===== config.mk =====
export PLATFORM = ihp-sg13g2
export DESIGN_NAME = mult_adder_tree
export DESIGN_NICKNAME = d
export VERILOG_FILES = /design/src/rtl/mult_adder_tree_pkg.sv /design/src/rtl/mult_adder_tree_level.sv /design/src/rtl/mult_adder_tree.sv
export SDC_FILE = /design/constraint.sdc
export NUM_CORES = 2
export LEC_CHECK = 0
export ABC_CLOCK_PERIOD_IN_PS = 17900
export BUFFER_PORTS_ARGS = -buffer_cell sg13g2_buf_2
export CORE_MARGIN = 24
export CORE_UTILIZATION = 40
export DETAILED_ROUTE_END_ITERATION = 10
export PLACE_DENSITY = 0.63
export SYNTH_ARGS = -nofsm -noshare
export SYNTH_HDL_FRONTEND = slang
export SYNTH_SLANG_ARGS = --single-unit

===== constraint.sdc =====
create_clock -name clock -period 17.9 [get_ports clock]
set_input_delay 0.895 -clock clock [delete_from_list [all_inputs] [get_ports clock]]
set_output_delay 0.895 -clock clock [all_outputs]
set_load 0.02 [all_outputs]

===== src/rtl/mult_adder_tree_pkg.sv =====
// Shared widths, defaults and sideband type for the conv PE multiply-adder tree.
// Build option MULT_ADDER_SAT_EN is consumed by mult_adder_tree.
package mult_adder_tree_pkg;

  localparam int unsigned DEF_DATA_WIDTH = 8;
  localparam int unsigned DEF_LANES      = 9;
  localparam int unsigned DEF_ACC_WIDTH  = 32;

  function automatic int unsigned clog2(input int unsigned value);
    int unsigned bits;
    bits = 0;
    for (int unsigned pow = 1; pow < value; pow = pow * 2) bits++;
    return bits;
  endfunction

  // Number of elements left after `level` pairwise reduction levels.
  function automatic int unsigned level_count(input int unsigned lanes, input int unsigned level);
    int unsigned n;
    n = lanes;
    for (int unsigned i = 0; i < level; i++) n = (n + 1) / 2;
    return n;
  endfunction

  localparam int unsigned PRODUCT_WIDTH = 2 * DEF_DATA_WIDTH;
  localparam int unsigned TREE_WIDTH    = PRODUCT_WIDTH + clog2(DEF_LANES);

  typedef struct packed {
    logic valid;
    logic first;
    logic last;
  } sideband_t;

endpackage


===== src/rtl/mult_adder_tree_level.sv =====
// One registered reduction level of the adder tree: sums adjacent signed pairs,
// passes an odd trailing element through, and carries the beat sideband.
module adder_tree_level
  import mult_adder_tree_pkg::*;
#(
  parameter  int unsigned N_IN  = 2,
  parameter  int unsigned W_IN  = 16,
  localparam int unsigned N_OUT = (N_IN + 1) / 2,
  localparam int unsigned W_OUT = W_IN + 1
) (
  input  logic                   clock,
  input  logic                   reset,
  input  logic                   flush,
  input  sideband_t              i_sb,
  input  logic [N_IN*W_IN-1:0]   i_data,
  output sideband_t              o_sb,
  output logic [N_OUT*W_OUT-1:0] o_data
);

  logic [N_OUT*W_OUT-1:0] w_sum;
  logic [N_OUT*W_OUT-1:0] r_data;
  sideband_t              r_sb;

  for (genvar j = 0; j < N_OUT; j++) begin : g_pair
    logic [W_IN-1:0] w_a;
    assign w_a = i_data[2*j*W_IN +: W_IN];
    if (2*j + 1 < N_IN) begin : g_add
      logic [W_IN-1:0] w_b;
      assign w_b = i_data[(2*j+1)*W_IN +: W_IN];
      assign w_sum[j*W_OUT +: W_OUT] = {w_a[W_IN-1], w_a} + {w_b[W_IN-1], w_b};
    end else begin : g_pass
      assign w_sum[j*W_OUT +: W_OUT] = {w_a[W_IN-1], w_a};
    end
  end

  always_ff @(posedge clock or posedge reset) begin
    if (reset) begin
      r_sb   <= '0;
      r_data <= '0;
    end else begin
      r_sb <= flush ? '0 : i_sb;
      if (i_sb.valid) r_data <= w_sum;
    end
  end

  assign o_sb   = r_sb;
  assign o_data = r_data;

endmodule


===== src/rtl/mult_adder_tree.sv =====
// Pipelined signed multiply / adder-tree / accumulator for the conv PE.
// Define MULT_ADDER_SAT_EN for a saturating accumulator with sticky out_sat.
module mult_adder_tree
  import mult_adder_tree_pkg::*;
#(
  parameter int unsigned DATA_WIDTH = DEF_DATA_WIDTH,
  parameter int unsigned LANES      = DEF_LANES,
  parameter int unsigned ACC_WIDTH  = DEF_ACC_WIDTH
) (
  input  logic                          clock,
  input  logic                          reset,
  input  logic                          in_valid,
  input  logic                          in_first,
  input  logic                          in_last,
  input  logic                          flush,
  input  logic [LANES*DATA_WIDTH-1:0]   in,
  input  logic [LANES*DATA_WIDTH-1:0]   kernel,
  output logic signed [ACC_WIDTH-1:0]   out,
  output logic                          out_valid,
  output logic                          out_sat
);

  localparam int unsigned PW = 2 * DATA_WIDTH;
  localparam int unsigned D  = clog2(LANES);
  localparam int unsigned TW = PW + D;

  sideband_t            w_in_sb, r_m_sb, w_tree_sb;
  logic [LANES*PW-1:0]  w_prod, r_prod;
  logic [TW-1:0]        w_tree_sum;

  assign w_in_sb = {in_valid, in_first, in_last};

  for (genvar i = 0; i < LANES; i++) begin : g_mul
    logic signed [PW-1:0] w_a, w_b;
    assign w_a = PW'($signed(in[i*DATA_WIDTH +: DATA_WIDTH]));
    assign w_b = PW'($signed(kernel[i*DATA_WIDTH +: DATA_WIDTH]));
    assign w_prod[i*PW +: PW] = w_a * w_b;
  end

  always_ff @(posedge clock or posedge reset) begin
    if (reset) begin
      r_m_sb <= '0;
      r_prod <= '0;
    end else begin
      r_m_sb <= flush ? '0 : w_in_sb;
      if (in_valid && !flush) r_prod <= w_prod;
    end
  end

  if (D == 0) begin : g_no_tree
    assign w_tree_sum = r_prod;
    assign w_tree_sb  = r_m_sb;
  end else begin : g_tree
    for (genvar k = 0; k < D; k++) begin : g_lvl
      localparam int unsigned NI = level_count(LANES, k);
      localparam int unsigned NO = level_count(LANES, k + 1);
      localparam int unsigned WI = PW + k;
      logic [NI*WI-1:0]     w_din;
      logic [NO*(WI+1)-1:0] w_dout;
      sideband_t            w_sb_i, w_sb_o;
      if (k == 0) begin : g_src
        assign w_din  = r_prod;
        assign w_sb_i = r_m_sb;
      end else begin : g_chain
        assign w_din  = g_lvl[k-1].w_dout;
        assign w_sb_i = g_lvl[k-1].w_sb_o;
      end
      adder_tree_level #(.N_IN(NI), .W_IN(WI)) u_level (
        .clock  (clock),
        .reset  (reset),
        .flush  (flush),
        .i_sb   (w_sb_i),
        .i_data (w_din),
        .o_sb   (w_sb_o),
        .o_data (w_dout)
      );
    end
    assign w_tree_sum = g_lvl[D-1].w_dout;
    assign w_tree_sb  = g_lvl[D-1].w_sb_o;
  end

  logic signed [ACC_WIDTH-1:0] r_acc, r_out, w_acc_next;
  logic                        r_out_valid;

`ifdef MULT_ADDER_SAT_EN
  localparam int unsigned SW = ((ACC_WIDTH > TW) ? ACC_WIDTH : TW) + 1;
  logic signed [SW-1:0]   w_base, w_sum_wide;
  logic [SW-ACC_WIDTH:0]  w_top;
  logic                   w_clamp, w_sat_next, r_sat, r_out_sat;

  // The sum is formed one bit wider than either operand; it overflowed ACC_WIDTH
  // exactly when the bits from ACC_WIDTH-1 upward are not all copies of the sign.
  always_comb begin
    w_base     = w_tree_sb.first ? '0 : SW'(r_acc);
    w_sum_wide = w_base + SW'($signed(w_tree_sum));
    w_top      = w_sum_wide[SW-1:ACC_WIDTH-1];
    w_clamp    = !((&w_top) || !(|w_top));
    w_acc_next = w_clamp ? {w_sum_wide[SW-1], {(ACC_WIDTH-1){~w_sum_wide[SW-1]}}}
                         : w_sum_wide[ACC_WIDTH-1:0];
    w_sat_next = (w_tree_sb.first ? 1'b0 : r_sat) | w_clamp;
  end

  always_ff @(posedge clock or posedge reset) begin
    if (reset) begin
      r_sat     <= 1'b0;
      r_out_sat <= 1'b0;
    end else if (flush) begin
      r_sat <= 1'b0;
    end else if (w_tree_sb.valid) begin
      r_sat <= w_sat_next;
      if (w_tree_sb.last) r_out_sat <= w_sat_next;
    end
  end

  assign out_sat = r_out_sat;
`else
  always_comb begin
    w_acc_next = (w_tree_sb.first ? '0 : r_acc) + ACC_WIDTH'($signed(w_tree_sum));
  end

  assign out_sat = 1'b0;
`endif

  always_ff @(posedge clock or posedge reset) begin
    if (reset) begin
      r_acc       <= '0;
      r_out       <= '0;
      r_out_valid <= 1'b0;
    end else if (flush) begin
      r_acc       <= '0;
      r_out_valid <= 1'b0;
    end else begin
      r_out_valid <= w_tree_sb.valid & w_tree_sb.last;
      if (w_tree_sb.valid) begin
        r_acc <= w_acc_next;
        if (w_tree_sb.last) r_out <= w_acc_next;
      end
    end
  end

  assign out       = r_out;
  assign out_valid = r_out_valid;

endmodule


==> flow_summary.json <==
{
  "status": "finished clean",
  "cp_cell_sequence": "buf_2, buf_1, buf_1, nand2_1, xor2_1, xnor2_1, a21oi_1, a22oi_1, xor2_1, or2_1, a221oi_1, a221oi_1, o21ai_1, a221oi_1, or2_1, a21o_1, a221oi_1, a21oi_2, xnor2_1, o21ai_1",
  "vias_per_cell": 6.28,
  "worstHoldStart": "g_tree.g_lvl[2].u_level.o_sb[1]",
  "rr_worst_depth": 16,
  "initial_core_util": 0.403,
  "fin_cells": 7813,
  "worstSetupStartpointType": "primary input",
  "cp_num_buf_inv": 3,
  "setup_viol": 0,
  "slew_viol_final": 0,
  "nets": 7960,
  "cts_tree": "built",
  "fin_crit_sh": 0.209,
  "maxCapViolations": 0,
  "die_w_um": 543,
  "drc_errors": 0,
  "final.fill_count": 15800,
  "final.setup.tns_ps": 0,
  "cts_resized": 0,
  "period_needed_ps": 3740,
  "slew-limit-headroom": 0.808,
  "first_iter_violations": 2508,
  "cpMostUsedCell": "a221oi_1",
  "p_leak_nw": 9610,
  "fin_skew_ps": 9.16,
  "path_class": "in -> reg",
  "grt_pass1_vias": 48037,
  "grt_overflow": 0,
  "yosysUniqueCellTypes": 37,
  "grt_pass1_wl_um": 292000,
  "n_antenna_cell": 0,
  "routed-via-count": 49086,
  "synth_area_sq_um": 98000,
  "cpMaxStageDelayCell": "xnor2_1",
  "ctsHoldBuffers": 0,
  "gp_congestion": 0.497,
  "cp_slowest_stage_delay_ps": 260,
  "critPathCaptureType": "register",
  "power.density_nw_per_um2": 54.5,
  "cts_sinks": 415,
  "wl_um": 182000,
  "r2r-start": "g_tree.g_lvl[3].u_level.o_data[0]",
  "num_io_pins": 184,
  "layout_common_cells": "1134 x nand2_1, 993 x xnor2_1, 920 x o21ai_1",
  "numCtsBuffers": 61,
  "syn_inst": 8193,
  "layout_commonest_cell": "nand2_1",
  "multiInputGateArea_sq_um": 65100,
  "grt_start_max_net_pins": 9,
  "seq_area_sq_um": 20300,
  "syn_to_final_growth_pct": -2.65,
  "rows": 130,
  "finalHoldViolCount": 0,
  "ctsLongestPathBuffers": 3,
  "dp_hpwl_um": 150000,
  "vdd_drop_max_v": 0.00251,
  "path_depth": 20,
  "drt-pass1-iter-count": 5,
  "seq_area_frac_synth": 0.208,
  "power_mw": 5.20,
  "hold_end": "g_tree.g_lvl[3].u_level.o_sb[1]",
  "drv_fanout": 0,
  "port-buffer-count": 182,
  "drtAntennaViolNets": 0,
  "worstReg2RegEnd": "r_acc[31]",
  "hold_ws_ps": 254,
  "synth_seq_cells": 415,
  "core_area_sq_um": 243000,
  "die-area_sq_um": 295000,
  "insertion_delay_ps": 290,
  "hp-class": "reg -> reg",
  "cts_root_buf": "buf_16",
  "hold_depth": 1,
  "wl_per_cell_um": 23.4,
  "arrival_ps": 3900,
  "worst_pin_slew_ps": 481,
  "grt_usage": 0.0768,
  "rsz0062_at_grt": "false",
  "ys_warn_count": 1,
  "synth_nets": 8343,
  "crit_family": "compound AO/OA/AOI/OAI gates",
  "crit_fanout": 8,
  "antenna_found_initial": 0,
  "rrSetupSlack_ps": 14720,
  "required_ps": 18060,
  "fmax_mhz": 267,
  "clk_pin_slew_ps": 20,
  "die_h_um": 543,
  "h-tree-depth": 3,
  "dp_cells": 7747,
  "syn-mean-instance-area_sq_um": 12.0,
  "postCtsSetupBuffers": 0,
  "drive_gt1_frac": 0.0370,
  "tap_cells": 0
}
-- power breakdown --
group | internal, mW | switching, mW
Sequential | 1.70 | 0.275
Clock | 0.527 | 0.279
Combinational | 1.08 | 1.33
-- cells by family after synthesis --
| logic type | share of synthesized area |
|---|---|
| xor+xnor | 0.194 |
| simple gates | 0.255 |
| buf+inv | 0.128 |
| compound gates | 0.189 |
| other cells | 0.0000741 |
| mux | 0.0270 |
| flops | 0.208 |
-- per-layer routing --
layer	global-route usage	wire length [um]	vias up
Metal5	0	5	-
Metal4	0.000711	4950	2
Metal3	0.131	84600	951
Metal2	0.180	93000	22060
Metal1	-	-	26073
-- registers in the layout, indices dropped and copies added (netlist names) --
register                     count
out                             32
g_tree.g_lvl.u_level.o_sb       12
g_tree.g_lvl.u_level.o_data    191
g_tree.g_lvl.w_din             144
out_valid                        1
r_acc                           32
g_tree.g_lvl.w_sb_i              3
-- worst max-delay path by stage --
stage                     startpoint                           endpoint
after floorplan                reset  g_tree.g_lvl[0].u_level.o_data[0]
after global placement        in[65]         g_tree.g_lvl[0].w_din[143]
after detailed placement  kernel[42]          g_tree.g_lvl[0].w_din[94]
final                     kernel[42]          g_tree.g_lvl[0].w_din[94]
after global routing      kernel[42]          g_tree.g_lvl[0].w_din[94]
after CTS                 kernel[42]          g_tree.g_lvl[0].w_din[94]
-- metrics by stage --
step | util | setup WS [ps] | area (sq um)
2_1_floorplan | - | 9820 | 98000
3_3_place_gp | 0.380 | 13950 | 92400
3_5_place_dp | 0.380 | 13900 | 92400
4_1_cts | 0.393 | 14250 | 95400
5_1_grt | 0.393 | 13870 | 95400
6_report | 0.393 | 14160 | 95400
-- area by class of cell --
cell class | count | area share
clock buffer | 65 | 0.0309
clock inverter | 1 | 0.0000571
inverter | 270 | 0.0155
multi-input combinational | 6349 | 0.683
sequential | 415 | 0.213
tie | 1 | 0.0000761
timing repair buffer | 712 | 0.0576
-- synthesized netlist by cell type (all sizes together) --
cell	count	area, sq um
a21o	141	1790
a21oi	503	4600
a221oi	118	1710
a22oi	189	2050
and2	196	1780
and3	44	559
and4	5	72.6
buf	1158	11000
dfrbpq	415	20300
inv	270	1480
mux2	146	2650
nand2	1156	8470
nand2b	217	1970
nand3	156	1420
nand3b	45	572
nand4	80	871
nor2	655	4770
nor2b	120	1090
nor3	137	1240
nor4	25	294
o21ai	920	8350
or2	151	1370
or3	31	394
or4	5	74.4
tielo	1	7.26
xnor2	993	14400
xor2	316	4590
No activity file was read; power rests on OpenSTA's default activity.
